This run uses the ASAP7 PDK with modified .lib files. The gates' delay, capacitance and power values were changed, so the results differ from those of the original ASAP7. The other PDK files (.lef, .gds, wire RC) are unchanged.

--- src/rtl/instr_fetch_unit.sv ---
// Fetch sequencer: steps the PC, reads instruction memory and hands each
// instruction to the decoder over a valid/ready handshake. Jumps reload the PC
// and discard any fetch that is still in flight.
module instr_fetch_unit #(
    parameter int unsigned ADDR_WIDTH  = 12,
    parameter int unsigned INSTR_WIDTH = 16
) (
    input  logic                   clk,
    input  logic                   rst,
    input  logic [ADDR_WIDTH-1:0]  pcIn,
    output logic                   pcIncEn,
    output logic                   pcWrEn,
    output logic [ADDR_WIDTH-1:0]  pcWrData,
    output logic [ADDR_WIDTH-1:0]  memAddr,
    output logic                   memRdEn,
    input  logic [INSTR_WIDTH-1:0] memData,
    input  logic                   memValid,
    input  logic                   stall,
    input  logic                   jumpEn,
    input  logic [ADDR_WIDTH-1:0]  jumpAddr,
    output logic [INSTR_WIDTH-1:0] instrOut,
    output logic                   instrValid,
    input  logic                   instrReady,
    output logic [15:0]            fetchCount
);
    localparam int unsigned COUNT_WIDTH = 16;

    typedef enum logic [2:0] {IDLE, REQ, WAIT, HOLD, DRAIN} state_t;

    state_t                   state;
    state_t                   stateNext;
    logic                     handshake;
    logic [ADDR_WIDTH-1:0]    pcAhead;

    logic                     pcIncEnNxt;
    logic                     pcWrEnNxt;
    logic [ADDR_WIDTH-1:0]    pcWrDataNxt;
    logic [ADDR_WIDTH-1:0]    memAddrNxt;
    logic                     memRdEnNxt;
    logic [INSTR_WIDTH-1:0]   instrOutNxt;
    logic                     instrValidNxt;
    logic [COUNT_WIDTH-1:0]   fetchCountNxt;

    assign handshake = (state == HOLD) && instrValid && instrReady;

    // PC as it will read next cycle: a load or increment strobe issued this
    // cycle has not reached pcIn yet, so the next request address must include it
    assign pcAhead = pcWrEn  ? pcWrData :
                     pcIncEn ? pcIn + ADDR_WIDTH'(1) : pcIn;

    // State and registered outputs
    always_ff @(posedge clk) begin
        if (rst) begin
            state      <= IDLE;
            pcIncEn    <= 1'b0;
            pcWrEn     <= 1'b0;
            pcWrData   <= '0;
            memAddr    <= '0;
            memRdEn    <= 1'b0;
            instrOut   <= '0;
            instrValid <= 1'b0;
            fetchCount <= '0;
        end else begin
            state      <= stateNext;
            pcIncEn    <= pcIncEnNxt;
            pcWrEn     <= pcWrEnNxt;
            pcWrData   <= pcWrDataNxt;
            memAddr    <= memAddrNxt;
            memRdEn    <= memRdEnNxt;
            instrOut   <= instrOutNxt;
            instrValid <= instrValidNxt;
            fetchCount <= fetchCountNxt;
        end
    end

    // Next state; a jump overrides every other transition
    always_comb begin
        stateNext = state;
        if (jumpEn) begin
            case (state)
                REQ:         stateNext = DRAIN;
                WAIT, DRAIN: stateNext = memValid ? IDLE : DRAIN;
                default:     stateNext = IDLE;
            endcase
        end else begin
            case (state)
                IDLE:    if (!stall) stateNext = REQ;
                REQ:     stateNext = WAIT;
                WAIT:    if (memValid) stateNext = HOLD;
                HOLD:    if (handshake) stateNext = stall ? IDLE : REQ;
                DRAIN:   if (memValid) stateNext = IDLE;
                default: stateNext = IDLE;
            endcase
        end
    end

    // Next values of the registered outputs
    always_comb begin
        pcIncEnNxt    = 1'b0;
        pcWrEnNxt     = 1'b0;
        pcWrDataNxt   = pcWrData;
        memAddrNxt    = memAddr;
        memRdEnNxt    = 1'b0;
        instrOutNxt   = instrOut;
        instrValidNxt = instrValid;
        fetchCountNxt = fetchCount;
        if (jumpEn) begin
            pcWrEnNxt     = 1'b1;
            pcWrDataNxt   = jumpAddr;
            instrValidNxt = 1'b0;
        end else begin
            if (stateNext == REQ) begin
                memRdEnNxt = 1'b1;
                memAddrNxt = pcAhead;
            end
            if (state == WAIT && memValid) begin
                instrOutNxt   = memData;
                instrValidNxt = 1'b1;
                pcIncEnNxt    = 1'b1;
            end
            if (handshake) begin
                instrValidNxt = 1'b0;
                fetchCountNxt = fetchCount + COUNT_WIDTH'(1);
            end
        end
    end
endmodule

--- config.mk ---
export PLATFORM = asap7
export DESIGN_NAME = instr_fetch_unit
export DESIGN_NICKNAME = d
export VERILOG_FILES = /design/src/rtl/instr_fetch_unit.sv
export SDC_FILE = /design/constraint.sdc
export NUM_CORES = 1
export LEC_CHECK = 0
export BC_NLDM_LIB_FILES = /design/modified/asap7sc7p5t_AO_RVT_FF_nldm_211120.lib /design/modified/asap7sc7p5t_INVBUF_RVT_FF_nldm_220122.lib /design/modified/asap7sc7p5t_OA_RVT_FF_nldm_211120.lib /design/modified/asap7sc7p5t_SIMPLE_RVT_FF_nldm_211120.lib /design/modified/asap7sc7p5t_SEQ_RVT_FF_nldm_220123.lib
export BUFFER_PORTS_ARGS = -buffer_cell BUFx3_ASAP7_75t_R
export CORE_ASPECT_RATIO = 0.6
export CORE_UTILIZATION = 48
export CORNER = BC
export DETAILED_ROUTE_END_ITERATION = 8
export HOLD_SLACK_MARGIN = 5.0
export PLACE_DENSITY = 0.78
export SYNTH_ARGS = -nofsm -noshare
export SYNTH_HDL_FRONTEND = slang
export SYNTH_SLANG_ARGS = --single-unit
--- constraint.sdc ---
# times in ps, capacitances in fF
create_clock -name clk -period 180 [get_ports clk]
set_clock_uncertainty 5 [all_clocks]
set_input_delay 18 -clock clk [delete_from_list [all_inputs] [get_ports clk]]
set_output_delay 18 -clock clk [all_outputs]
set_load 5 [all_outputs]
--- asap7_excerpts/config.mk ---
# Some lines of asap7/config.mk
# A value set with ?= is a default, which the design's own settings replace.
export DONT_USE_CELLS          = *x1p*_ASAP7* *xp*_ASAP7*
export DONT_USE_CELLS          += SDF* ICG*
export IO_PLACER_H             ?= M4
export IO_PLACER_V             ?= M5
export MIN_ROUTING_LAYER       ?= M2
export MIN_CLK_ROUTING_LAYER   ?= M4
export MAX_ROUTING_LAYER       ?= M7
--- asap7_excerpts/tech.lef ---
# Some lines of asap7/lef/asap7_tech_1x_201209.lef
LAYER M1
  TYPE ROUTING ;
  DIRECTION VERTICAL ;
  PITCH 0.036 ;
  WIDTH 0.018 ;
END M1
LAYER M2
  TYPE ROUTING ;
  DIRECTION HORIZONTAL ;
  WIDTH 0.018 ;
  PITCH 0.045 0.036 ;
END M2
LAYER M3
  TYPE ROUTING ;
  DIRECTION VERTICAL ;
  PITCH 0.036 ;
  WIDTH 0.018 ;
END M3
LAYER M4
  TYPE ROUTING ;
  DIRECTION HORIZONTAL ;
  PITCH 0.048 ;
  WIDTH 0.024 ;
END M4
LAYER M5
  TYPE ROUTING ;
  DIRECTION VERTICAL ;
  PITCH 0.048 ;
  WIDTH 0.024 ;
END M5
LAYER M6
  TYPE ROUTING ;
  DIRECTION HORIZONTAL ;
  PITCH 0.064 ;
  WIDTH 0.032 ;
END M6
LAYER M7
  TYPE ROUTING ;
  DIRECTION VERTICAL ;
  PITCH 0.064 ;
  WIDTH 0.032 ;
  TYPE ROUTING ;
  DIRECTION VERTICAL ;
END M7
# Some lines of asap7/lef/asap7sc7p5t_28_R_1x_220121a.lef
SITE asap7sc7p5t
  CLASS CORE ;
  SIZE 0.054 BY 0.270 ;
END asap7sc7p5t
--- asap7_excerpts/setRC.tcl ---
# Some lines of asap7/setRC.tcl
# kohm/um and fF/um, for estimates until the routed wires are extracted.
set_layer_rc -layer M2 -resistance 4.62311E-02 -capacitance 1.84542E-01
set_layer_rc -layer M3 -resistance 3.63251E-02 -capacitance 1.53955E-01
set_layer_rc -layer M4 -resistance 2.03083E-02 -capacitance 1.89434E-01
set_layer_rc -layer M5 -resistance 1.93005E-02 -capacitance 1.71593E-01
set_layer_rc -layer M6 -resistance 1.18619E-02 -capacitance 1.76146E-01
set_layer_rc -layer M7 -resistance 1.25311E-02 -capacitance 1.47030E-01
set_wire_rc -signal -resistance 3.23151E-02 -capacitance 1.73323E-01
set_wire_rc -clock -resistance 5.13971E-02 -capacitance 1.44549E-01
--- asap7_excerpts/modified/cells.lib ---
/* modified .lib (not the original values) */
/* Excerpt of the modified library that the flow read. Cells: for some kinds of gate, the type with
   the most instances after synthesis. It also covers part of the worst setup path after synthesis.
   Delay tables are given for some arcs of that path, cut to the rows and columns near its slews and
   loads. The other tables are samples, cut to their first index points. Units and nominal
   conditions, the same in each file, are given once. Other cells, attributes and tables are
   omitted. */
/* /design/modified/asap7sc7p5t_AO_RVT_FF_nldm_211120.lib (modified) */
library (asap7sc7p5t_AO_RVT_FF_nldm_211120) {
  delay_model : table_lookup;
  capacitive_load_unit (1,ff);
  leakage_power_unit : "1pW";
  time_unit : "1ps";
  voltage_unit : "1V";
  nom_voltage : 0.77;
  lu_table_template (delay_template_7x7_x1) {
    variable_1 : input_net_transition;
    variable_2 : total_output_net_capacitance;
  }
  cell (AO21x1_ASAP7_75t_R) {
    area : 0.08748;
    leakage_power () {
      value : 191.095;
    }
    pin (Y) {
      direction : output;
      function : "(A1 * A2) + (B)";
      timing () {
        related_pin : "A1";
        timing_sense : positive_unate;
        timing_type : combinational;
        cell_rise (delay_template_7x7_x1) {
          index_1 ("5, 10");
          index_2 ("0.72, 1.44");
          values ( \
            "12.6747, 15.0129", \
            "13.5772, 15.9192" \
          );
        }
      }
    }
    pin (A1) {
      direction : input;
      capacitance : 0.527007;
      rise_capacitance : 0.527007;
      fall_capacitance : 0.519857;
    }
    pin (A2) {
      direction : input;
      capacitance : 0.539047;
      rise_capacitance : 0.539047;
      fall_capacitance : 0.538901;
    }
    pin (B) {
      direction : input;
      capacitance : 0.539294;
      rise_capacitance : 0.532795;
      fall_capacitance : 0.539294;
    }
  }
}
/* /design/modified/asap7sc7p5t_INVBUF_RVT_FF_nldm_220122.lib (modified) */
library (asap7sc7p5t_INVBUF_RVT_FF_nldm_211120) {
  lu_table_template (delay_template_7x7_x1) {
    variable_1 : input_net_transition;
    variable_2 : total_output_net_capacitance;
  }
  power_lut_template (power_template_7x7_x1) {
    variable_1 : input_transition_time;
    variable_2 : total_output_net_capacitance;
  }
  cell (BUFx2_ASAP7_75t_R) {
    area : 0.0729;
    leakage_power () {
      value : 119.161;
    }
    pin (Y) {
      direction : output;
      function : "A";
    }
    pin (A) {
      direction : input;
      capacitance : 0.507797;
      rise_capacitance : 0.507797;
      fall_capacitance : 0.507501;
    }
  }
  cell (BUFx6f_ASAP7_75t_R) {
    area : 0.1458;
    pin (Y) {
      direction : output;
      function : "A";
      timing () {
        related_pin : "A";
        timing_sense : positive_unate;
        timing_type : combinational;
        cell_fall (delay_template_7x7_x1) {
          index_1 ("10, 20, 40");
          index_2 ("2.88, 5.76, 11.52");
          values ( \
            "9.48922, 10.6387, 12.599", \
            "11.6728, 12.8401, 14.7645", \
            "14.8068, 16.0389, 18.0525" \
          );
        }
      }
    }
    pin (A) {
      direction : input;
      capacitance : 1.17318;
      rise_capacitance : 1.17318;
      fall_capacitance : 1.17007;
    }
  }
  cell (INVx1_ASAP7_75t_R) {
    area : 0.04374;
    leakage_power () {
      value : 36.5301;
    }
    pin (Y) {
      direction : output;
      function : "!A";
      timing () {
        related_pin : "A";
        timing_sense : negative_unate;
        timing_type : combinational;
        cell_rise (delay_template_7x7_x1) {
          index_1 ("5, 10");
          index_2 ("0.72, 1.44");
          values ( \
            "5.45694, 7.53187", \
            "7.00985, 9.29875" \
          );
        }
      }
      internal_power () {
        related_pin : "A";
        rise_power (power_template_7x7_x1) {
          index_1 ("5, 10");
          index_2 ("0.72, 1.44, 2.88");
          values ( \
            "0.220121, 0.226704, 0.232106", \
            "0.211939, 0.215901, 0.219911" \
          );
        }
      }
    }
    pin (A) {
      direction : input;
      capacitance : 0.663205;
      rise_capacitance : 0.663168;
      fall_capacitance : 0.663205;
    }
  }
}
/* /design/modified/asap7sc7p5t_OA_RVT_FF_nldm_211120.lib (modified) */
library (asap7sc7p5t_OA_RVT_FF_nldm_211120) {
  lu_table_template (delay_template_7x7_x1) {
    variable_1 : input_net_transition;
    variable_2 : total_output_net_capacitance;
  }
  power_lut_template (power_template_7x7_x1) {
    variable_1 : input_transition_time;
    variable_2 : total_output_net_capacitance;
  }
  cell (OA211x2_ASAP7_75t_R) {
    area : 0.11664;
    leakage_power () {
      value : 147.226;
    }
    pin (Y) {
      direction : output;
      function : "(A1 * B * C) + (A2 * B * C)";
      timing () {
        related_pin : "A1";
        timing_sense : positive_unate;
        timing_type : combinational;
        cell_rise (delay_template_7x7_x1) {
          index_1 ("5, 10");
          index_2 ("1.44, 2.88, 5.76");
          values ( \
            "14.5193, 16.6826, 20.2557", \
            "15.584, 17.6756, 21.2659" \
          );
        }
      }
      internal_power () {
        related_pin : "C";
        when : "(!A1 * A2 * B)";
        rise_power (power_template_7x7_x1) {
          index_1 ("5, 10, 20");
          index_2 ("1.44, 2.88");
          values ( \
            "0.24429, 0.250676", \
            "0.242024, 0.248194", \
            "0.239212, 0.244425" \
          );
        }
      }
    }
    pin (A1) {
      direction : input;
      capacitance : 0.589871;
      rise_capacitance : 0.584937;
      fall_capacitance : 0.589871;
    }
    pin (A2) {
      direction : input;
      capacitance : 0.621757;
      rise_capacitance : 0.621373;
      fall_capacitance : 0.621757;
    }
    pin (B) {
      direction : input;
      capacitance : 0.476349;
      rise_capacitance : 0.476349;
      fall_capacitance : 0.469017;
    }
    pin (C) {
      direction : input;
      capacitance : 0.487514;
      rise_capacitance : 0.487514;
      fall_capacitance : 0.478665;
    }
  }
}
/* /design/modified/asap7sc7p5t_SIMPLE_RVT_FF_nldm_211120.lib (modified) */
library (asap7sc7p5t_SIMPLE_RVT_FF_nldm_250407) {
  lu_table_template (delay_template_7x7) {
    variable_1 : input_net_transition;
    variable_2 : total_output_net_capacitance;
  }
  cell (AND3x1_ASAP7_75t_R) {
    area : 0.08748;
    cell_leakage_power : 111.554;
    leakage_power () {
      value : 111.554;
    }
    pin (Y) {
      direction : output;
      function : "(A * B * C)";
      timing () {
        related_pin : "A";
        timing_sense : positive_unate;
        timing_type : combinational;
        cell_rise (delay_template_7x7) {
          index_1 ("5, 10");
          index_2 ("0.72, 1.44, 2.88");
          values ( \
            "11.8655, 13.7939, 17.0868", \
            "12.8114, 14.7291, 18.0169" \
          );
        }
      }
    }
    pin (A) {
      direction : input;
      capacitance : 0.607589;
      rise_capacitance : 0.606752;
      fall_capacitance : 0.607589;
    }
    pin (B) {
      direction : input;
      capacitance : 0.569576;
      rise_capacitance : 0.569576;
      fall_capacitance : 0.559187;
    }
    pin (C) {
      direction : input;
      capacitance : 0.600238;
      rise_capacitance : 0.600238;
      fall_capacitance : 0.589135;
    }
  }
  cell (NAND2x1_ASAP7_75t_R) {
    area : 0.08748;
    cell_leakage_power : 94.9296;
    leakage_power () {
      value : 94.9296;
    }
    pin (Y) {
      direction : output;
      function : "(!A) + (!B)";
    }
    pin (A) {
      direction : input;
      capacitance : 1.11135;
      rise_capacitance : 1.11135;
      fall_capacitance : 1.07667;
    }
    pin (B) {
      direction : input;
      capacitance : 1.11297;
      rise_capacitance : 1.11131;
      fall_capacitance : 1.11297;
    }
  }
  cell (NAND2x2_ASAP7_75t_R) {
    area : 0.1458;
    pin (Y) {
      direction : output;
      function : "(!A) + (!B)";
      timing () {
        related_pin : "B";
        timing_sense : negative_unate;
        timing_type : combinational;
        cell_rise (delay_template_7x7) {
          index_1 ("10, 20");
          index_2 ("1.44, 2.88");
          values ( \
            "9.98294, 12.6528", \
            "12.8146, 16.3356" \
          );
        }
      }
    }
    pin (A) {
      direction : input;
      capacitance : 2.16206;
      rise_capacitance : 2.16206;
      fall_capacitance : 2.09728;
    }
    pin (B) {
      direction : input;
      capacitance : 2.28841;
      rise_capacitance : 2.28449;
      fall_capacitance : 2.28841;
    }
  }
  cell (NOR2x1_ASAP7_75t_R) {
    area : 0.08748;
    cell_leakage_power : 77.0665;
    leakage_power () {
      value : 77.0665;
    }
    pin (Y) {
      direction : output;
      function : "(!A * !B)";
      timing () {
        related_pin : "A";
        timing_sense : negative_unate;
        timing_type : combinational;
        cell_rise (delay_template_7x7) {
          index_1 ("5, 10, 20");
          index_2 ("0.72, 1.44");
          values ( \
            "9.19834, 11.7593", \
            "10.8506, 13.4933", \
            "12.9791, 16.13" \
          );
        }
      }
    }
    pin (A) {
      direction : input;
      capacitance : 0.81708;
      rise_capacitance : 0.789563;
      fall_capacitance : 0.81708;
    }
    pin (B) {
      direction : input;
      capacitance : 0.828143;
      rise_capacitance : 0.828143;
      fall_capacitance : 0.826673;
    }
  }
  cell (OR3x1_ASAP7_75t_R) {
    area : 0.08748;
    cell_leakage_power : 131.052;
    leakage_power () {
      value : 131.052;
    }
    pin (Y) {
      direction : output;
      function : "(A) + (B) + (C)";
      timing () {
        related_pin : "C";
        timing_sense : positive_unate;
        timing_type : combinational;
        cell_fall (delay_template_7x7) {
          index_1 ("10, 20, 40");
          index_2 ("0.72, 1.44, 2.88");
          values ( \
            "18.7756, 21.1107, 24.9857", \
            "20.325, 22.6494, 26.5262", \
            "22.6465, 25.0477, 29.0364" \
          );
        }
      }
    }
    pin (A) {
      direction : input;
      capacitance : 0.503345;
      rise_capacitance : 0.503345;
      fall_capacitance : 0.5024;
    }
    pin (B) {
      direction : input;
      capacitance : 0.472154;
      rise_capacitance : 0.463124;
      fall_capacitance : 0.472154;
    }
    pin (C) {
      direction : input;
      capacitance : 0.497626;
      rise_capacitance : 0.487536;
      fall_capacitance : 0.497626;
    }
  }
  cell (OR4x1_ASAP7_75t_R) {
    area : 0.10206;
    pin (Y) {
      direction : output;
      function : "(A) + (B) + (C) + (D)";
      timing () {
        related_pin : "C";
        timing_sense : positive_unate;
        timing_type : combinational;
        cell_fall (delay_template_7x7) {
          index_1 ("5, 10, 20");
          index_2 ("1.44, 2.88, 5.76");
          values ( \
            "25.383, 29.664, 36.8716", \
            "26.1839, 30.4697, 37.6789", \
            "27.7886, 32.0747, 39.2864" \
          );
        }
      }
      timing () {
        related_pin : "D";
        timing_sense : positive_unate;
        timing_type : combinational;
        cell_fall (delay_template_7x7) {
          index_1 ("5, 10");
          index_2 ("0.72, 1.44");
          values ( \
            "23.1844, 25.8031", \
            "23.9079, 26.5247" \
          );
        }
      }
    }
    pin (A) {
      direction : input;
      capacitance : 0.505836;
      rise_capacitance : 0.505836;
      fall_capacitance : 0.504643;
    }
    pin (B) {
      direction : input;
      capacitance : 0.472507;
      rise_capacitance : 0.463651;
      fall_capacitance : 0.472507;
    }
    pin (C) {
      direction : input;
      capacitance : 0.471497;
      rise_capacitance : 0.461743;
      fall_capacitance : 0.471497;
    }
    pin (D) {
      direction : input;
      capacitance : 0.485441;
      rise_capacitance : 0.474836;
      fall_capacitance : 0.485441;
    }
  }
  cell (OR5x1_ASAP7_75t_R) {
    area : 0.11664;
    pin (Y) {
      direction : output;
      function : "(A) + (B) + (C) + (D) + (E)";
      timing () {
        related_pin : "C";
        timing_sense : positive_unate;
        timing_type : combinational;
        cell_fall (delay_template_7x7) {
          index_1 ("20, 40, 80");
          index_2 ("0.72, 1.44");
          values ( \
            "29.5514, 32.4411", \
            "32.5239, 35.4631", \
            "37.0111, 40.0186" \
          );
        }
      }
    }
    pin (A) {
      direction : input;
      capacitance : 0.436852;
      rise_capacitance : 0.436852;
      fall_capacitance : 0.435386;
    }
    pin (B) {
      direction : input;
      capacitance : 0.402308;
      rise_capacitance : 0.393535;
      fall_capacitance : 0.402308;
    }
    pin (C) {
      direction : input;
      capacitance : 0.400765;
      rise_capacitance : 0.391566;
      fall_capacitance : 0.400765;
    }
    pin (D) {
      direction : input;
      capacitance : 0.401078;
      rise_capacitance : 0.391164;
      fall_capacitance : 0.401078;
    }
    pin (E) {
      direction : input;
      capacitance : 0.43247;
      rise_capacitance : 0.421925;
      fall_capacitance : 0.43247;
    }
  }
  cell (XNOR2x2_ASAP7_75t_R) {
    area : 0.16038;
    cell_leakage_power : 351.952;
    leakage_power () {
      value : 351.952;
    }
    pin (Y) {
      direction : output;
      function : "(A * B) + (!A * !B)";
      timing () {
        related_pin : "A";
        timing_sense : non_unate;
        timing_type : combinational;
        cell_rise (delay_template_7x7) {
          index_1 ("5, 10");
          index_2 ("1.44, 2.88, 5.76");
          values ( \
            "14.5147, 16.1019, 18.9514", \
            "15.3235, 16.9144, 19.7611" \
          );
        }
      }
    }
    pin (A) {
      direction : input;
      capacitance : 1.02813;
      rise_capacitance : 1.02204;
      fall_capacitance : 1.02813;
    }
    pin (B) {
      direction : input;
      capacitance : 0.963623;
      rise_capacitance : 0.963623;
      fall_capacitance : 0.872306;
    }
  }
}
/* /design/modified/asap7sc7p5t_SEQ_RVT_FF_nldm_220123.lib (modified) */
library (asap7sc7p5t_SEQ_RVT_FF_nldm_220123) {
  lu_table_template (delay_template_7x7) {
    variable_1 : input_net_transition;
    variable_2 : total_output_net_capacitance;
  }
  power_lut_template (passive_power_template_7x1) {
    variable_1 : input_transition_time;
  }
  cell (DFFHQNx1_ASAP7_75t_R) {
    area : 0.2916;
    leakage_power () {
      value : 207.963;
    }
    pin (QN) {
      direction : output;
      function : "IQN";
      timing () {
        related_pin : "CLK";
        timing_sense : non_unate;
        timing_type : rising_edge;
        cell_fall (delay_template_7x7) {
          index_1 ("5, 10");
          index_2 ("2.88, 5.76, 11.52");
          values ( \
            "36.5776, 44.3744, 57.3787", \
            "37.9236, 45.7195, 58.7109" \
          );
        }
      }
    }
    pin (CLK) {
      direction : input;
      capacitance : 0.464589;
      rise_capacitance : 0.46053;
      fall_capacitance : 0.464589;
      internal_power () {
        when : "(!D * !QN)";
        fall_power (passive_power_template_7x1) {
          index_1 ("5, 10, 20");
          values ( \
            "0.737237, 0.731286, 0.72599" \
          );
        }
      }
    }
    pin (D) {
      direction : input;
      capacitance : 0.553001;
      rise_capacitance : 0.553001;
      fall_capacitance : 0.551138;
    }
    ff (IQN,IQNN) {
      clocked_on : "CLK";
      next_state : "!D";
    }
  }
}
# results with the modified .lib
## After elaboration in Yosys (flattened, before gate mapping)

Cells that the tools add are included.

| storage, ports and cells | value |
|---|---|
| register bits | 63 |
| word-level logic and storage cells | 41 |

| cells by class | value |
|---|---|
| eq/ne operators | 5 |
| multiplexer cells | 14 |
| add/subtract/negate cells | 2 |
| reductions and logical operators | 10 |
| bitwise gates (word level) | 1 |

Operator list:

| operator | number |
|---|---|
| two-way mux 12 bit | 2 |
| two-way mux 3 bit | 6 |
| adder 16 x 1 -> 16 bit (second input constant) | 1 |
| case mux 3 bit (5 select lines) | 1 |
| adder 12 x 1 -> 12 bit (second input constant) | 1 |
| equality test 3 x 1 -> 1 bit (second input constant) | 2 |
| equality test 3 x 2 -> 1 bit (second input constant) | 2 |
| case mux 3 bit (2 select lines) | 1 |
| AND reduction 2 bit | 3 |
| two-way mux 1 bit | 4 |
| OR reduction 2 bit | 2 |
| equality test 3 bit (second input constant) | 1 |
| logical AND 1 bit | 3 |
| logical NOT 3 bit | 1 |
| OR reduction 3 bit | 1 |
| NOT 1 bit | 1 |

## Longest topological paths before layout

| depth | value |
|---|---|
| word-level depth | 8 |
| depth in mapped cells | 8 |
| depth with buffers taken out | 5 |

## Worst setup path before layout

OpenSTA, ideal clock, no wires.

| path | value |
|---|---|
| path kind | register to register |
| start | reg fetchCount[7] |
| end | reg fetchCount[15] |
| setup slack | 1.4 ps |
| path buffers | 1 |
| period minus slack after synthesis | 178.6 ps |
| cell stages (with the launch flop) | 7 |
| arrival | 160.2 ps |
| setup time | 13.5 ps |
| cells stage by stage | DFFHQNx1 OR5x1 OR3x1 OR4x1 BUFx6f OR4x1 NAND2x2 |

| between the ends | value |
|---|---|
| longest elaborated chain between the ends | 1 |

Ends and longest elaborated chain:

| item | line | RTL |
|---|---|---|
| start, declared | 24 | `output logic [15:0] fetchCount` |
| start signal, assigned | 72 | `fetchCount <= fetchCountNxt;` |
| adder 16 x 1 -> 16 bit | 123 | `fetchCountNxt = fetchCount + COUNT_WIDTH'(1);` |

Every way passes these cells.
A chain may end at the register's enable or synchronous reset.

## Final worst setup path

| path | value |
|---|---|
| start | reg state[0] |
| end | reg memAddr[10] |

| between the ends | value |
|---|---|
| longest elaborated chain between the ends | 8 |
| elaborated cells between the ends (all ways) | 17 |

Ends and longest elaborated chain:

| item | line | RTL |
|---|---|---|
| start, declared | 30 | `state_t state;` |
| start signal, assigned | 64 | `state <= stateNext;` |
| equality test 3 x 2 -> 1 bit | 44, 86 |  |
| logical AND 1 bit (2 in series) | 44 | `assign handshake = (state == HOLD) && instrValid && instrReady;` |
| two-way mux 3 bit | 90 | `HOLD: if (handshake) stateNext = stall ? IDLE : REQ;` |
| case mux 3 bit (5 select lines) | 86 | `case (state)` |
| two-way mux 3 bit (*) | 79 | `if (jumpEn) begin` |
| equality test 3 x 1 -> 1 bit (*) | 112 | `if (stateNext == REQ) begin` |
| AND reduction 2 bit (no source line) (*) | -- |  |
| end signal, assigned | 68 | `memAddr <= memAddrNxt;` |
| end, declared | 14 | `output logic [ADDR_WIDTH-1:0] memAddr,` |

Every way passes the cells marked *; elsewhere a longest branch is shown, timed or not.

## Cells and area after synthesis, for the excerpt's cell types

Cells by type:

| cell type | number | area of all instances (um^2) |
|---|---|---|
| INVx1 | 69 | 3.018 |
| DFFHQNx1 | 63 | 18.371 |
| OA211x2 | 34 | 3.966 |
| AO21x1 | 29 | 2.537 |
| NAND2x1 | 25 | 2.187 |
| BUFx2 | 23 | 1.677 |
| AND3x1 | 18 | 1.575 |
| XNOR2x2 | 10 | 1.604 |
| OR3x1 | 10 | 0.875 |
| OR4x1 | 7 | 0.714 |
| NOR2x1 | 7 | 0.612 |
| OR5x1 | 6 | 0.700 |
| NAND2x2 | 2 | 0.292 |
| BUFx6f | 1 | 0.146 |
| other types (19) | 70 | 8.077 |
| total | 374 | 46.350 |

## Cell delays on the worst setup path before layout

OpenSTA, ideal clock, no wires.

| launch | value |
|---|---|
| path kind | register to register |
| launch clock arrival | 0.0 ps |

Arcs:

| cell type | timing arc | transitions | slew at the input (ps) | fanout | load (fF) | arc delay (ps) | arrival at the output (ps) |
|---|---|---|---|---|---|---|---|
| DFFHQNx1 | CLK to QN | rise to fall | 0.0 | 5 | 3.38 | 36.6 | 36.6 |
| OR5x1 | C to Y | fall to fall | 23.8 | 2 | 0.98 | 31.2 | 67.7 |
| OR3x1 | C to Y | fall to fall | 11.7 | 1 | 0.49 | 18.3 | 86.0 |
| OR4x1 | D to Y | fall to fall | 6.8 | 1 | 1.17 | 25.1 | 111.1 |
| BUFx6f | A to Y | fall to fall | 11.2 | 7 | 6.37 | 11.1 | 122.2 |
| OR4x1 | C to Y | fall to fall | 6.3 | 1 | 2.29 | 28.1 | 150.3 |
| NAND2x2 | B to Y | fall to rise | 16.5 | 1 | 0.55 | 9.8 | 160.2 |

| end of the path | value |
|---|---|
| arrival | 160.2 ps |
| data required time | 161.5 ps |
| setup slack | 1.4 ps |

# results with the modified .lib
==> results.md <==
- Run status: finished, final reports clean
- # diodes: 0
- Cells resized by post-CTS repair: 0
- Final GP Congestion: 0.554
- # IOs: between 100 and 150
- Gr usage total: 0.0990
- Vias in the first global route: 3,957
- Post-Place Setup Slack: roughly 6.0 ps
- Die X: roughly 15 um
- Initial core utilization: 0.503
- Final ANT Viol Nets: 0
- Clk network pwr share: 0.292
- Row count: 27
- Sum Neg Setup Slack: 0 ps
- Total gr overflow: 0
- Mapped Area: 46.4 um2
- Power density over cell area: 17,900 nW/um2
- Share of power burned in registers: 0.505
- Crit Path Max Fanout: 7
- M2 Wirelength: 418 um
- Cells after Synth: 374
- Initial DRT Pass Iterations: 3
- Die ar.: approximately 140 um2
- Critical path class: flip-flop to flip-flop
- Combinational power share: 0.203
- Yosys top cell by area: DFFHQNx1
- Global-route wire length before repair: 1.77 mm
- Yosys top cell area share: 0.396
- Root Driver: BUFx4
- Net Sw Power: 294 uW
- Vias post-DR: ~4,000
- Nets: 595
- Max stage delay on crit path: ~43 ps
- Rel. slew slack: 0.802
- Ys Warns: 1
- Crit-path cells: NAND2x1, AOI211x1, AO21x1, BUFx3, AND5x1, AO221x1
- Critical path arrival: approximately 200 ps
- Unrepaired setup endpoints after global routing: false
- PortBufs: 105
- R2R depth: 6
- Fill cells: 479
- Top FF cell, synth: DFFHQNx1
- Slowest-stage cell, CP: DFFHQNx1
- CP bufs+invs: 1
- CTS H-tree lvls: 3
- Hold_buf cts: 64
- Post-synth net total: 420
- Vias per std cell: roughly 6.6
- Synth cell types: 33
- Crit start category: flip-flop
- Critical R2R Capture: memAddr[10]
- DR DRC count: 0
- Share of flip-flops with an asynchronous set or reset: 0
- Critical Path RT: 203 ps
- WL per Instance: 1.83 um
- Clock Tree Buf Depth: 2
- Share of cells above drive strength 1: 0.513
- Sw Share: 0.261
- Seq/Total Area, Yosys: 0.396
- Hold path startpoint: memValid
- Setup bufs post-CTS: 0
- Slew Viols, Final: 0
- Hold EP: state[2]
- P&R area growth vs syn: 36.5%
- CTS clock-pin slew for the worst setup and hold paths: 11 ps
- Synth area leaders: DFFHQNx1 (40%), OA211x2 (8.6%), INVx1 (6.5%)
- Synth Register Bits: 63
- DR WL M3: 512 um
- Fin crit share: 0.962
- HP Class: primary input to flip-flop
- DP HPWL: 804 um
- Max Cap Viol: 0
- Minimum clock period: 173 ps
- Worst setup EP type: flip-flop
- Placeable Area: 92.1 um2
- Reg2Reg Setup Slack: 7 ps
- Final setup fails: 0
- Syn_area_per_cell: 0.124 um2
- Fin. Hold Viols: 0
- Routed Wire Length: 1.12 mm
- Tightest Pin Transition: ~63 ps
- Crit-path leading delay family: compound AO/OA/AOI/OAI gates
- Lkg Pwr: 0.0644 uW
- Clk Latency, worst-skew pair: 31 ps
- M4 Wirelength: 131 um
- Clock buffers created by TritonCTS: 9
- Largest net degree at the start of global routing: 40
- PnR worst setup slack: 6.83 ps
- Hold path depth: 4
- Max VDD drop: 4.78 mV
- Die height: just under 10 um
- CTS Sinks: 63
- Peak Freq: 5770 MHz
- R2r startpoint: state[0]
- CTS tree: done
- Internal Power: around 840 uW
- CP Launch Point: state[0]
- Initial drt markers: 97
## power groups by stage
stage	Clock [uW]	Combinational [uW]	Sequential (uW)
final	330	230	570
after CTS	334	229	570
after detailed placement	0	199	585
after global routing	349	238	571
after floorplan	0	134	582
after global placement	0	199	585
## through the flow
step | hold slack (ps) | utilization | total power [uW] | instance area, um2 | std cells
2_1_floorplan | 13.8 | - | 717 | 46.3 | 374
3_3_place_gp | 25.8 | 0.620 | 784 | 57.1 | 528
3_5_place_dp | 25.8 | 0.620 | 785 | 57.1 | 528
4_1_cts | 5.98 | 0.687 | 1130 | 63.2 | 608
5_1_grt | 6.09 | 0.687 | 1160 | 63.2 | 608
6_report | 6.93 | 0.687 | 1130 | 63.2 | 608
## cell families after synthesis
| family | Yosys count | share of synthesized area |
|---|---|---|
| AOI/OAI and AO/OA | 100 | 0.243 |
| xor gates and xnor gates | 10 | 0.0346 |
| buffers and inverters | 96 | 0.109 |
| DFF | 63 | 0.396 |
| and+or+nand+nor | 105 | 0.217 |
## layout make-up
cell class              instances  area [um2]  share of cell area
multi-input cells             215        22.9               0.362
flip-flops and latches         63        18.4               0.290
repair buffers                190        15.9               0.251
inverters                      70        3.08              0.0486
well taps                      54        1.57              0.0249
clock buffers                  12        1.22              0.0194
clock inverters                 4       0.233             0.00369
## worst max-delay path by stage
stage                      to  slack (ps)  depth (start not counted)
6_report          memAddr[10]           7                          6
5_1_grt            memAddr[9]         0.8                          5
4_1_cts           memAddr[10]           9                          6
3_5_place_dp       memAddr[9]           6                          5
3_3_place_gp       memAddr[9]           8                          5
2_1_floorplan  fetchCount[15]           1                          6
## synthesized netlist by cell type (3+ instances only)
library cell,count
AND3x1,18
OR5x1,6
AND4x1,7
INVx1,69
AO21x1,29
OA21x2,9
NOR2x1,7
OR4x1,7
OAI21x1,8
AO32x1,4
AOI211x1,3
AOI21x1,7
XNOR2x2,10
NAND2x1,25
BUFx2,23
AND2x2,11
OR2x2,6
OA211x2,34
DFFHQNx1,63
OR3x1,10
## per-layer routing
metal | part of all wire | GRT usage | vias to the layer above
M1 | - | - | 1619
M2 | 0.37 | 0.212 | 2052
M3 | 0.46 | 0.190 | 251
M4 | 0.12 | 0.0517 | 74
M5 | 0.046 | 0.0285 | 0
M6 | 0 | 0 | 0
M7 | 0 | 0 | -
## worst reg2reg max path, stage delays in order, from the launching register on
cell      delay, ps
DFFHQNx1         43
NAND2x1          22
AOI211x1         20
AO21x1           29
BUFx3            16
AND5x1           14
AO221x1          21
## flip-flops by register name, indices dropped and copies added, names as in the netlist
name and flops:
memAddr 12, pcWrEn 1, instrValid 1, instrOut 16, state 3, memRdEn 1, pcWrData 12, pcIncEn 1
fetchCount 16
## placed cells by master (no fill, tap or decap), types with 8 or more instances in the layout
| cell | netlist | layout |
|---|---|---|
| OAI21x1 | 8 | 8 |
| OA21x2 | 9 | 9 |
| OR3x1 | 10 | 10 |
| OA211x2 | 34 | 34 |
| AND3x1 | 18 | 18 |
| AND2x2 | 11 | 11 |
| BUFx3 | 2 | 123 |
| DFFHQNx1 | 63 | 63 |
| BUFx2 | 23 | 65 |
| BUFx4 | 0 | 9 |
| NAND2x1 | 25 | 25 |
| INVx1 | 69 | 69 |
| AO21x1 | 29 | 29 |
| XNOR2x2 | 10 | 10 |
No activity file was read; power rests on OpenSTA's default activity.
